File: src/rtl/stc0_stream_ctrl.sv
// Wishbone-controlled byte-stream sequencer for stc0_core: paced TX FIFO toward ID/IValid, RX FIFO from ED/EValid.
// Optional feature: define STC0_STREAM_LOOPBACK_EN to implement CTRL[4] LOOPBACK (SEND bytes go to RX instead of the core).
module stc0_stream_ctrl #(
    parameter logic [31:0] BASE_ADDR  = 32'h3000_0000,
    parameter int          FIFO_DEPTH = 8
) (
    input  logic        wb_clk_i,
    input  logic        wb_rst_i,
    input  logic        wbs_cyc_i,
    input  logic        wbs_stb_i,
    input  logic        wbs_we_i,
    input  logic [3:0]  wbs_sel_i,
    input  logic [31:0] wbs_adr_i,
    input  logic [31:0] wbs_dat_i,
    output logic [31:0] wbs_dat_o,
    output logic        wbs_ack_o,
    output logic        core_arstb_o,
    output logic [7:0]  core_id_o,
    output logic        core_ivalid_o,
    input  logic [7:0]  core_ed_i,
    input  logic        core_evalid_i,
    output logic        irq_o
);
    localparam int         AW      = (FIFO_DEPTH > 1) ? $clog2(FIFO_DEPTH) : 1;
    localparam logic [4:0] DEPTH_C = 5'(FIFO_DEPTH);

    typedef enum logic [1:0] {ST_IDLE, ST_SEND, ST_WAIT} state_t;

    logic          ack_reg;
    logic [31:0]   dat_reg;
    logic          enable_reg, run_reg, irq_en_reg;
    logic [7:0]    gap_reg;
    logic          tx_ovf_reg, rx_ovf_reg, irq_reg;
    logic          ivalid_reg;
    logic [7:0]    id_reg;
    state_t        state_reg;
    logic [7:0]    cnt_reg;

    logic [7:0]    tx_mem [FIFO_DEPTH];
    logic [AW-1:0] tx_wr_ptr_reg, tx_rd_ptr_reg;
    logic [4:0]    tx_count_reg;
    logic [7:0]    rx_mem [FIFO_DEPTH];
    logic [AW-1:0] rx_wr_ptr_reg, rx_rd_ptr_reg;
    logic [4:0]    rx_count_reg;

    logic        hit, req, wr, rd;
    logic [7:0]  off;
    logic        ctrl_wr, flush, status_w1c, tx_wr, rx_rd, gap_wr;
    logic        tx_empty, tx_full, rx_empty, rx_full;
    logic        run_ok, eligible, busy;
    logic        tx_pop, tx_push, tx_drop;
    logic        rx_in_valid, rx_push, rx_pop, rx_drop;
    logic [7:0]  rx_in_data;
    logic        lb_bit;
    logic [31:0] rdata;

    assign hit  = (wbs_adr_i[31:8] == BASE_ADDR[31:8]);
    assign off  = wbs_adr_i[7:0];
    // A new request is only taken while the previous ack is low, so each access acks exactly once.
    assign req  = wbs_cyc_i & wbs_stb_i & hit & ~ack_reg;
    assign wr   = req & wbs_we_i;
    assign rd   = req & ~wbs_we_i;

    assign ctrl_wr    = wr & (off == 8'h00) & wbs_sel_i[0];
    assign flush      = ctrl_wr & wbs_dat_i[3];
    assign status_w1c = wr & (off == 8'h04) & wbs_sel_i[3];
    assign tx_wr      = wr & (off == 8'h08) & wbs_sel_i[0];
    assign rx_rd      = rd & (off == 8'h0C);
    assign gap_wr     = wr & (off == 8'h10) & wbs_sel_i[0];

    assign tx_empty = (tx_count_reg == 5'd0);
    assign tx_full  = (tx_count_reg == DEPTH_C);
    assign rx_empty = (rx_count_reg == 5'd0);
    assign rx_full  = (rx_count_reg == DEPTH_C);

    assign run_ok   = enable_reg & run_reg;
    assign eligible = run_ok & ~tx_empty;
    assign busy     = (state_reg != ST_IDLE);

    always_comb begin
        tx_pop = 1'b0;
        case (state_reg)
            ST_IDLE: tx_pop = eligible;
            ST_SEND: tx_pop = eligible & (gap_reg == 8'd0);
            ST_WAIT: tx_pop = eligible & (cnt_reg == 8'd1);
            default: tx_pop = 1'b0;
        endcase
        if (flush) begin
            tx_pop = 1'b0;
        end
    end

    assign tx_push = tx_wr & ~tx_full & ~flush;
    assign tx_drop = tx_wr & tx_full;

`ifdef STC0_STREAM_LOOPBACK_EN
    logic loopback_reg;
    assign lb_bit      = loopback_reg;
    // In loopback the byte presented during SEND is captured instead of the core's egress.
    assign rx_in_valid = loopback_reg ? (state_reg == ST_SEND) : (run_reg & core_evalid_i);
    assign rx_in_data  = loopback_reg ? id_reg : core_ed_i;
`else
    assign lb_bit      = 1'b0;
    assign rx_in_valid = run_reg & core_evalid_i;
    assign rx_in_data  = core_ed_i;
`endif

    assign rx_push = rx_in_valid & ~rx_full & ~flush;
    assign rx_drop = rx_in_valid & rx_full;
    assign rx_pop  = rx_rd & ~rx_empty & ~flush;

    always_comb begin
        rdata = 32'd0;
        case (off)
            8'h00: rdata = {27'd0, lb_bit, 1'b0, irq_en_reg, run_reg, enable_reg};
            8'h04: rdata = {5'd0, busy, rx_ovf_reg, tx_ovf_reg, 6'd0, rx_empty, tx_full,
                            3'd0, rx_count_reg, 3'd0, tx_count_reg};
            8'h0C: rdata = rx_empty ? 32'd0 : {23'd0, 1'b1, rx_mem[rx_rd_ptr_reg]};
            8'h10: rdata = {24'd0, gap_reg};
            default: rdata = 32'd0;
        endcase
    end

    // FIFO storage carries no reset so it maps onto plain RAM.
    always_ff @(posedge wb_clk_i) begin
        if (tx_push) begin
            tx_mem[tx_wr_ptr_reg] <= wbs_dat_i[7:0];
        end
        if (rx_push) begin
            rx_mem[rx_wr_ptr_reg] <= rx_in_data;
        end
    end

    always_ff @(posedge wb_clk_i) begin
        if (wb_rst_i) begin
            ack_reg       <= 1'b0;
            dat_reg       <= 32'd0;
            enable_reg    <= 1'b0;
            run_reg       <= 1'b0;
            irq_en_reg    <= 1'b0;
            gap_reg       <= 8'd0;
            tx_ovf_reg    <= 1'b0;
            rx_ovf_reg    <= 1'b0;
            irq_reg       <= 1'b0;
            ivalid_reg    <= 1'b0;
            id_reg        <= 8'd0;
            state_reg     <= ST_IDLE;
            cnt_reg       <= 8'd0;
            tx_wr_ptr_reg <= '0;
            tx_rd_ptr_reg <= '0;
            tx_count_reg  <= 5'd0;
            rx_wr_ptr_reg <= '0;
            rx_rd_ptr_reg <= '0;
            rx_count_reg  <= 5'd0;
`ifdef STC0_STREAM_LOOPBACK_EN
            loopback_reg  <= 1'b0;
`endif
        end else begin
            ack_reg <= req;
            dat_reg <= rd ? rdata : 32'd0;

            if (ctrl_wr) begin
                enable_reg <= wbs_dat_i[0];
                run_reg    <= wbs_dat_i[1];
                irq_en_reg <= wbs_dat_i[2];
`ifdef STC0_STREAM_LOOPBACK_EN
                loopback_reg <= wbs_dat_i[4];
`endif
            end
            if (gap_wr) begin
                gap_reg <= wbs_dat_i[7:0];
            end

            // A fresh overflow wins over a simultaneous clear so no drop goes unreported.
            if (tx_drop) begin
                tx_ovf_reg <= 1'b1;
            end else if (status_w1c && wbs_dat_i[24]) begin
                tx_ovf_reg <= 1'b0;
            end
            if (rx_drop) begin
                rx_ovf_reg <= 1'b1;
            end else if (status_w1c && wbs_dat_i[25]) begin
                rx_ovf_reg <= 1'b0;
            end

            irq_reg <= irq_en_reg & ~rx_empty;

            if (flush) begin
                tx_wr_ptr_reg <= '0;
                tx_rd_ptr_reg <= '0;
                tx_count_reg  <= 5'd0;
                rx_wr_ptr_reg <= '0;
                rx_rd_ptr_reg <= '0;
                rx_count_reg  <= 5'd0;
            end else begin
                if (tx_push) tx_wr_ptr_reg <= tx_wr_ptr_reg + 1'b1;
                if (tx_pop)  tx_rd_ptr_reg <= tx_rd_ptr_reg + 1'b1;
                case ({tx_push, tx_pop})
                    2'b10:   tx_count_reg <= tx_count_reg + 5'd1;
                    2'b01:   tx_count_reg <= tx_count_reg - 5'd1;
                    default: tx_count_reg <= tx_count_reg;
                endcase
                if (rx_push) rx_wr_ptr_reg <= rx_wr_ptr_reg + 1'b1;
                if (rx_pop)  rx_rd_ptr_reg <= rx_rd_ptr_reg + 1'b1;
                case ({rx_push, rx_pop})
                    2'b10:   rx_count_reg <= rx_count_reg + 5'd1;
                    2'b01:   rx_count_reg <= rx_count_reg - 5'd1;
                    default: rx_count_reg <= rx_count_reg;
                endcase
            end

            if (tx_pop) begin
                id_reg <= tx_mem[tx_rd_ptr_reg];
            end
            ivalid_reg <= tx_pop & ~lb_bit;

            if (flush) begin
                state_reg <= ST_IDLE;
            end else begin
                case (state_reg)
                    ST_IDLE: begin
                        if (tx_pop) state_reg <= ST_SEND;
                    end
                    ST_SEND: begin
                        if (tx_pop) begin
                            state_reg <= ST_SEND;
                        end else if ((gap_reg != 8'd0) && run_ok) begin
                            cnt_reg   <= gap_reg;
                            state_reg <= ST_WAIT;
                        end else begin
                            state_reg <= ST_IDLE;
                        end
                    end
                    ST_WAIT: begin
                        if (!run_ok) begin
                            state_reg <= ST_IDLE;
                        end else if (cnt_reg == 8'd1) begin
                            state_reg <= tx_pop ? ST_SEND : ST_IDLE;
                        end else begin
                            cnt_reg <= cnt_reg - 8'd1;
                        end
                    end
                    default: state_reg <= ST_IDLE;
                endcase
            end
        end
    end

    assign wbs_ack_o     = ack_reg;
    assign wbs_dat_o     = dat_reg;
    assign core_arstb_o  = run_reg;
    assign core_id_o     = id_reg;
    assign core_ivalid_o = ivalid_reg;
    assign irq_o         = irq_reg;

    logic unused_bits;
    assign unused_bits = ^{wbs_sel_i[2:1], wbs_dat_i[31:26], wbs_dat_i[23:8]};

endmodule

File: config.mk
export PLATFORM = ihp-sg13g2
export DESIGN_NAME = stc0_stream_ctrl
export DESIGN_NICKNAME = d
export VERILOG_FILES = /design/src/rtl/stc0_stream_ctrl.sv
export SDC_FILE = /design/constraint.sdc
export NUM_CORES = 1
export LEC_CHECK = 0
export BUFFER_PORTS_ARGS = -buffer_cell sg13g2_buf_2
export CELL_PAD_IN_SITES_DETAIL_PLACEMENT = 0
export CELL_PAD_IN_SITES_GLOBAL_PLACEMENT = 1
export CORE_MARGIN = 20
export CORE_UTILIZATION = 48
export DETAILED_ROUTE_END_ITERATION = 16
export GPL_TIMING_DRIVEN = 0
export HOLD_SLACK_MARGIN = 0.05
export PLACE_DENSITY_LB_ADDON = 0.05
export SLEW_MARGIN = 40
export SYNTH_ARGS = -nofsm -noshare
export SYNTH_HDL_FRONTEND = slang
export SYNTH_SLANG_ARGS = --single-unit
File: constraint.sdc
create_clock -name wb_clk_i -period 1.7 [get_ports wb_clk_i]
set_input_delay 0.17 -clock wb_clk_i [delete_from_list [all_inputs] [get_ports wb_clk_i]]
set_output_delay 0.17 -clock wb_clk_i [all_outputs]
set_load 0.005 [all_outputs]
==> results of run 1 <==
[path summary, 6_finish.rpt]
kind,start,endpoint,slack [ns],depth (start not counted)
max,tx_rd_ptr_reg[0],core_id_o[4],0.10,8
min,core_evalid_i,rx_ovf_reg,0.08,3
max reg2reg,tx_rd_ptr_reg[0],core_id_o[4],0.10,8
min reg2reg,rx_ovf_reg,wbs_dat_o[25],0.27,1
[worst register-to-register path: stages, from the launching register on]
cell and delay (ns):
dfrbpq_1 0.17, buf_2 0.12, buf_2 0.24, buf_1 0.18, buf_2 0.23, mux4_1 0.28
mux2_1 0.13, nor2_1 0.08, nor3_1 0.05
[cell type report]
cell class | instances | area, µm² | area share [%]
clock buffer | 34 | 1410 | 6.32
tie | 219 | 1590 | 7.11
sequential | 205 | 10000 | 44.9
inverter | 11 | 59.9 | 0.268
multi-input combinational | 518 | 7380 | 33.0
timing repair buffer | 107 | 973 | 4.35
buffer | 100 | 887 | 3.97
[per-stage QoR]
step | instance area [µm²] | setup slack (ns)
6_report | 22300 | 0.100
3_3_place_gp | 20500 | -0.193
2_1_floorplan | 19900 | 0.241
4_1_cts | 22200 | 0.00254
5_1_grt | 22300 | -0.0196
3_5_place_dp | 20700 | -0.665
[routing by layer]
metal	part of all wire [%]	up-vias	global-route usage, %	wire length (µm)
Metal3	49	78	13.9	16400
Metal1	-	3638	-	-
Metal4	2.2	0	0	754
Metal2	49	2971	18.3	16500
Metal5	0	-	0	0
[cell families after synthesis]
group	count (synthesis)	synth area share [%]
buffers and inverters	111	5.14
multiplexers	200	23.3
other	2	0.0792
XOR/XNOR	11	0.871
AO/OA/AOI/OAI	65	3.44
AND/OR/NAND/NOR	242	12.4
flip-flops	205	54.8
[power by group through the flow]
stage | clock network (mW) | logic [mW] | registers, mW
floorplan | 0 | 0.109 | 6.59
global placement | 0 | 0.167 | 6.59
detailed placement | 0 | 0.178 | 6.59
CTS | 4.07 | 0.181 | 6.53
global route | 4.22 | 0.218 | 6.53
finish | 4.02 | 0.190 | 6.53
[timing repair]
item / CTS / global route
pin swaps: 1 / 6
setup buffers: 1 / 6
endpoints found under the setup margin: 63 / 100
resized for setup: 14 / 13
[cells in the final DEF (no fill, tap or decap), drive strengths merged, types with 5 or more instances in the layout]
master and count:
nand3b 5, nor4 22, nand4 16, tielo 14
dfrbpq 205, and2 28, o21ai 18, buf 241
or4 5, nand3 13, nor2b 10, nor2 63
a22oi 9, a21oi 32, tiehi 205, xnor2 7
nand2 42, mux4 32, mux2 168, inv 11
and3 6, nor3 18, nand2b 7
==> flow_metrics.tcl, run 1 <==
set metrics [dict create \
    cp_common_cell "buf_2" \
    dp_cells 1153 \
    drv_cap 0 \
    timing.setup.tns_ns 0 \
    drc 0 \
    diodes 0 \
    power_density_nw_per_um2 481 \
    drt_wl_total_um 33700 \
    cts_tree "done" \
    endpoint_kind "register" \
    core_um2 36800 \
    antenna_found_initial 0 \
    min_period_ns 1.60 \
    fin_crit_sh_pct 94.1 \
    final_core_util_pct 60.7 \
    clkTransAtPathRegs_ns 0.03 \
    track_usage_pct 7.95 \
    pin_count 126 \
    setup_violations 0 \
    p_clk_share_pct 37.4 \
    max_stage_delay_ns 0.28 \
    netlist_instances 836 \
    cp_top_family "buffers and inverters" \
    die_h_um 235 \
    crit_chain "buf_2 -> buf_2 -> buf_1 -> buf_2 -> mux4_1 -> mux2_1 -> nor2_1 -> nor3_1" \
    worstPathRequired_ns 1.87 \
    grt-ovfl-total 0 \
    p_leak_nw 1040 \
    netlist_top_cells_area "dfrbpq_1 55%, mux2_1 17%, mux4_1 6.7%" \
    timing.hold.ws_ns 0.0797 \
    cts_buffer_depth 3 \
    root_buffer "buf_8" \
    drive_above_1_share_pct 13.7 \
    holdBufCountCts 0 \
    power_switching_mw 1.52 \
    wl_per_cell_um 28.3 \
    sw_frac_of_total_pct 14.1 \
    synth_top_area_share_pct 54.8 \
    dr_total_vias 6687 \
    drv_fanout 0 \
    crit_arrival_ns 1.77 \
    area_growth_pct 22.0 \
    die_area_um2 55400 \
    intPower_mw 9.22 \
    gp_congestion 0.498 \
    hold_path.class "input port to register" \
    yosysSeqAreaShare_pct 54.8 \
    initial_core_util_pct 49.7 \
    dieWidth_um 235 \
    cts_buffers 31 \
    viasPerCell 5.60 \
    fin_skew_ns 0.00668 \
    crit_type "register to register" \
    stdcell_count 1194 \
    cts_sinks 205 \
    start_kind "register" \
    p_seq_share_pct 60.8 \
    netlist_area_um2 18300 \
    grt_pass1_vias 7134 \
    synth_common_cells "205 x dfrbpq_1, 168 x mux2_1, 70 x buf_1, 63 x nor2_1, 41 x nand2_1" \
    num_rows 50 \
    fill_cells 1804 \
    power_frac_comb_pct 1.8 \
    drtIter0Drc 245 \
    worst_slew_pin_slew_ns 0.298 \
    port_buffers 67 \
    cp_max_fo 8 \
    yosysWarnings 1 \
    timing.fmax_ghz 0.625 \
    slew_viol_final 0 \
    fin_nets 1275 \
    critPathSlowestCell "mux4_1" \
    finalHoldViolations 0 \
    yosys.area.top_type "dfrbpq_1" \
    synth.distinct_cells 36 \
    yosysMostFrequentCell "dfrbpq_1" \
    power.total_mw 10.7 \
    ir_drop_v 0.00662 \
    place_hpwl_um 25500 \
    first_pass_iters 4 \
    clock_latency_ns 0.30 \
    taps 0 \
    htree_levels 2 \
    grt_max_degree 9 \
    cp_num_buf_inv 4 \
    outcome "complete, no violations" \
    yosys_register_bits 205 \
    grt_pass1_wl_um 50600 \
    synth_ff_type "dfrbpq_1" \
    syn_area_per_cell_um2 21.9 \
    slew-limit-headroom_pct 88.1 \
    ant_nets 0 \
]
No activity file was read; power rests on OpenSTA's default activity.
==> run 2, diff against run 1 <==
PLACE_DENSITY = 0.89   (was not set)
PLACE_DENSITY_LB_ADDON = not set   (was 0.05)
==> run 2 against run 1 <==
First-iteration DRC count is 7.3% higher; via count fell by 0.52%; critical path depth increased by 2; largest cell class unchanged; fmax up 0.11%; clock power hardly changed; hold slack got worse by 0.0014 ns; critical path type unchanged; register-to-register slack about the same.
==> flow_metrics.tcl, run 2 (synthesis gave the netlist of run 1 again) <==
set metrics [dict create \
    power_density_nw_per_um2 482 \
    worstPathRequired_ns 1.89 \
    drive_above_1_share_pct 13.7 \
    finalHoldViolations 0 \
    outcome "complete, no violations" \
    intPower_mw 9.22 \
    final_core_util_pct 60.6 \
    grt_pass1_wl_um 50400 \
    ff2ff_path_depth 10 \
    worst_slew_pin_slew_ns 0.303 \
    cts_sinks 205 \
    timing.hold.ws_ns 0.0784 \
    htree_levels 2 \
    power_switching_mw 1.53 \
    viasPerCell 5.60 \
    slew-limit-headroom_pct 87.9 \
    cts_tree "done" \
    grt_pass1_vias 7040 \
    fin_skew_ns 0.0109 \
    pre_cts_slack_ns -0.753 \
    drt_wl_total_um 33800 \
    ir_drop_v 0.00846 \
    slew_viol_final 0 \
    layout_common_cells "205 x dfrbpq_1, 205 x tiehi, 168 x mux2_1" \
    max_stage_delay_ns 0.19 \
    fill_cells 1806 \
    clock_latency_ns 0.31 \
    track_usage_pct 7.96 \
    taps 0 \
    rsz0062_at_grt "false" \
    crit_type "register to register" \
    setup_violations 0 \
    start_kind "register" \
    initial_core_util_pct 49.7 \
    first_pass_iters 4 \
    core_um2 36800 \
    cp-startpoint "tx_count_reg[2]" \
    worstHoldStart "core_evalid_i" \
    dieWidth_um 235 \
    p_seq_share_pct 60.7 \
    critPathSlowestCell "nor4_2" \
    drtIter0Drc 263 \
    timing.fmax_ghz 0.626 \
    port_buffers 67 \
    seqCellArea_um2 10000 \
    holdPathEnd "rx_ovf_reg" \
    sw_frac_of_total_pct 14.2 \
    power_frac_comb_pct 1.8 \
    rr_endpoint "tx_count_reg[4]" \
    worst_slack_ns 0.102 \
    area_growth_pct 21.8 \
    multi_input_area_um2 7390 \
    r2r-start "tx_count_reg[2]" \
    min_period_ns 1.60 \
    wl_per_cell_um 28.5 \
    fin_crit_sh_pct 94.0 \
    endpoint_kind "register" \
    cp_max_fo 8 \
    whs_path_depth 3 \
    root_buffer "buf_8" \
    holdBufCountCts 0 \
    gp_congestion 0.507 \
    die_area_um2 55400 \
    grt-ovfl-total 0 \
    drv_fanout 0 \
    r2r_slack_ns 0.10 \
    dr_total_vias 6652 \
    place_hpwl_um 26000 \
    hold_path.class "input port to register" \
    drc 0 \
    antenna_found_initial 0 \
    power.total_mw 10.8 \
    p_clk_share_pct 37.4 \
    num_rows 50 \
    p_leak_nw 1050 \
    die_h_um 235 \
    crit_arrival_ns 1.79 \
    drv_cap 0 \
    fin_nets 1268 \
    grt_max_degree 9 \
    clkTransAtPathRegs_ns 0.03 \
    pin_count 126 \
    crit_chain "buf_1 -> nor4_2 -> a21o_1 -> a221oi_1 -> buf_1 -> buf_2 -> buf_2 -> nand2b_1 -> o21ai_1 -> mux2_1" \
    cts_buffer_depth 3 \
    diodes 0 \
    ant_nets 0 \
    cts_buffers 31 \
]
==> run 2: changes by cell type in the layout (fill, tap and decap cells not counted), sizes merged <==
| cell | before | now |
|---|---|---|
| buf | 241 | 234 |
==> run 2: metal layers <==
| layer | wire [µm] | up-vias | global-route usage (%) |
|---|---|---|---|
| Metal3 | 15400 | 67 | 13.3 |
| Metal1 | - | 3629 | - |
| Metal5 | 0 | - | 0 |
| Metal4 | 596 | 0 | 0 |
| Metal2 | 17800 | 2956 | 19.2 |
==> run 2: worst max-delay path: cells and delay by family (launching register included) <==
kind	cells	cell delay [ns]
simple gates	2	0.29
mux	1	0.18
flops	1	0.16
buf+inv	4	0.52
compound gates	3	0.32
==> run 2: area by class of cell <==
class | instances | area share (%)
timing repair buffer | 101 | 4.21
buffer | 99 | 3.98
inverter | 11 | 0.268
multi-input combinational | 518 | 33.1
tie | 219 | 7.12
sequential | 205 | 45.0
clock buffer | 34 | 6.32
==> run 2: worst max-delay path by stage <==
| stage | to | slack [ns] | cells after the start |
|---|---|---|---|
| floorplan | tx_mem[3][3] | 0.24 | 8 |
| global placement | register | -0.19 | 10 |
| detailed placement | register | -0.75 | 13 |
| CTS | tx_count_reg[4] | 0.008 | 11 |
| global route | core_id_o[3] | 0.003 | 9 |
| finish | tx_count_reg[4] | 0.10 | 10 |
==> run 2: repair_timing <==
action	4_1_cts	5_1_grt
pin swaps	2	3
setup endpoints to repair	98	94
gates resized for setup	18	14
setup buffers	1	0
==> run 2: metrics by stage <==
stage          std cells  setup TNS (ns)  instance area (µm²)
2_1_floorplan       1053               0                19900
3_3_place_gp        1120          -19.12                20500
3_5_place_dp        1153          -57.29                20700
4_1_cts             1188               0                22200
5_1_grt             1187               0                22300
6_report            1187               0                22300
==> run 2: power by group through the flow <==
stage | clock [mW] | sequential (mW) | combinational (mW)
2_1_floorplan | 0 | 6.59 | 0.109
3_3_place_gp | 0 | 6.59 | 0.168
3_5_place_dp | 0 | 6.59 | 0.180
4_1_cts | 4.06 | 6.53 | 0.184
5_1_grt | 4.23 | 6.53 | 0.225
6_report | 4.03 | 6.53 | 0.197
==> run 3, diff against run 2 <==
==> constraint.sdc (replaced) <==
create_clock -name wb_clk_i -period 1.7 [get_ports wb_clk_i]
set_input_delay 0.34 -clock wb_clk_i [delete_from_list [all_inputs] [get_ports wb_clk_i]]
set_output_delay 0.34 -clock wb_clk_i [all_outputs]
set_load 0.005 [all_outputs]
==> run 3 against run 2 <==
Register-to-register slack about the same; non-clock buffer count up 9; highest routed layer unchanged; largest cell class unchanged; fmax is 0.83% lower; critical endpoint is now wbs_dat_o[5]; largest power group unchanged.
==> flow_metrics.tcl, run 3 (synthesis gave the netlist of run 1 again) <==
set metrics [dict create \
    gp_congestion 0.507 \
    htree_levels 2 \
    dp_cells 1153 \
    setup_violations 0 \
    critPathSlowestCell "buf_2" \
    start_kind "input port" \
    min_period_ns 1.61 \
    cts_tree "done" \
    cp_max_fo 8 \
    p_seq_share_pct 60.7 \
    clkTransAtPathRegs_ns 0.03 \
    grt_pass1_vias 7050 \
    stdcell_count 1196 \
    pin_count 126 \
    cp_num_buf_inv 7 \
    ff2ff_path_depth 11 \
    viasPerCell 5.60 \
    intPower_mw 9.22 \
    clock_latency_ns 0.30 \
    power_switching_mw 1.53 \
    holdPathEnd "rx_ovf_reg" \
    root_buffer "buf_8" \
    final_core_util_pct 60.8 \
    sw_frac_of_total_pct 14.2 \
    r2r-start "wbs_ack_o" \
    taps 0 \
    dieWidth_um 235 \
    outcome "complete, no violations" \
    track_usage_pct 7.98 \
    worst_slew_pin_slew_ns 0.305 \
    drv_fanout 0 \
    finalHoldViolations 0 \
    cts_buffer_depth 3 \
    cp_top_family "buffers and inverters" \
    crit_type "input port to register" \
    timing.fmax_ghz 0.621 \
    cp_common_cell "buf_2" \
    layout_common_cells "205 x dfrbpq_1, 205 x tiehi, 168 x mux2_1" \
    cts_buffers 31 \
    dr_total_vias 6701 \
    slew-limit-headroom_pct 87.8 \
    power_density_nw_per_um2 480 \
    p_clk_share_pct 37.4 \
    drtIter0Drc 235 \
    crit_chain "buf_2 -> nor4_2 -> buf_2 -> and2_1 -> and3_1 -> buf_2 -> buf_2 -> nand3b_1 -> buf_1 -> buf_1 -> buf_2 -> nor2_2" \
    diodes 0 \
    worstHoldStart "core_evalid_i" \
    wl_per_cell_um 28.4 \
    drive_above_1_share_pct 14.1 \
    wl_metal2_um 17900 \
    fin_nets 1277 \
    ir_drop_v 0.00846 \
    drc 0 \
    worstPathRequired_ns 1.86 \
    wl_metal4_um 711 \
    port_buffers 67 \
    fin_skew_ns 0.0104 \
    die_area_um2 55400 \
    die_h_um 235 \
    endpoint_kind "register" \
    area_growth_pct 22.3 \
    rr_endpoint "rx_mem[3][2]" \
    topRoutingLayerUsed "Metal4" \
    first_pass_iters 4 \
    timing.setup.tns_ns 0 \
    cts_sinks 205 \
    slew_viol_final 0 \
    core_um2 36800 \
    grt_max_degree 9 \
    place_hpwl_um 26000 \
    drv_cap 0 \
    num_rows 50 \
    ant_nets 0 \
    grt_pass1_wl_um 50500 \
    r2r_slack_ns 0.10 \
    power_frac_comb_pct 1.8 \
    antenna_found_initial 0 \
    route.metal3.wl_um 15400 \
    max_stage_delay_ns 0.15 \
    crit_arrival_ns 1.77 \
    grt-ovfl-total 0 \
    fin_crit_sh_pct 94.8 \
    initial_core_util_pct 49.7 \
    drt_wl_total_um 34000 \
    hold_path.class "input port to register" \
    p_leak_nw 1040 \
    whs_path_depth 3 \
    holdBufCountCts 0 \
]
## run 3: cell types whose count changed in the layout (fill, tap and decap cells not counted), sizes merged
cell	previous run	this run
buf	234	243
## run 3: metrics by stage
step | cell area, µm² | setup WS [ns] | total power, mW | hold WS [ns]
finish | 22400 | 0.0886 | 10.8 | 0.248
global route | 22400 | -0.00516 | 11.0 | 0.230
CTS | 22300 | 0.00880 | 10.8 | 0.229
detailed placement | 20700 | -0.923 | 6.77 | 0.264
global placement | 20500 | -0.359 | 6.76 | 0.261
floorplan | 19900 | 0.0705 | 6.70 | 0.256
## run 3: worst max path at each step
| stage | from | end | slack (ns) | cells after the start |
|---|---|---|---|---|
| 6_report | wbs_adr_i[18] | wbs_dat_o[5] | 0.09 | 12 |
| 5_1_grt | rx_count_reg[0] | rx_count_reg[3] | -0.005 | 8 |
| 4_1_cts | tx_count_reg[0] | tx_count_reg[4] | 0.009 | 11 |
| 3_5_place_dp | wbs_adr_i[13] | register | -0.92 | 13 |
| 3_3_place_gp | wbs_adr_i[13] | register | -0.36 | 10 |
| 2_1_floorplan | wbs_adr_i[6] | tx_mem[3][3] | 0.07 | 8 |
## run 3: final cells by class
class,count,area [µm²]
multi-input combinational,518,7410
tie,219,1590
clock buffer,34,1410
timing repair buffer,109,1000
inverter,11,59.9
sequential,205,10000
buffer,100,887
fill,1802,14400
## run 3: metal layers
| metal | up-vias | GRT usage [%] |
|---|---|---|
| Metal5 | - | 0 |
| Metal4 | 0 | 0 |
| Metal3 | 83 | 13.3 |
| Metal2 | 2976 | 19.2 |
| Metal1 | 3642 | - |
## run 3: repair_timing
action | in CTS | in global routing
hold endpoints to repair | 0 | 0
setup buffers | 4 | 5
resized for setup | 21 | 11
pin swaps | 4 | 7
endpoints found under the setup margin | 123 | 93
## run 3: power by group through the flow
stage	Clock (mW)	Combinational (mW)	Sequential, mW
detailed placement	0	0.180	6.59
finish	4.02	0.199	6.53
global placement	0	0.168	6.59
floorplan	0	0.109	6.59
global route	4.23	0.226	6.53
CTS	4.06	0.186	6.53
## run 3: worst min-delay path: cells and delay by family
family | cells | cell delay (ns)
AO/OA/AOI/OAI | 1 | 0.06
buffers and inverters | 1 | 0.06
AND/OR/NAND/NOR | 1 | 0.06
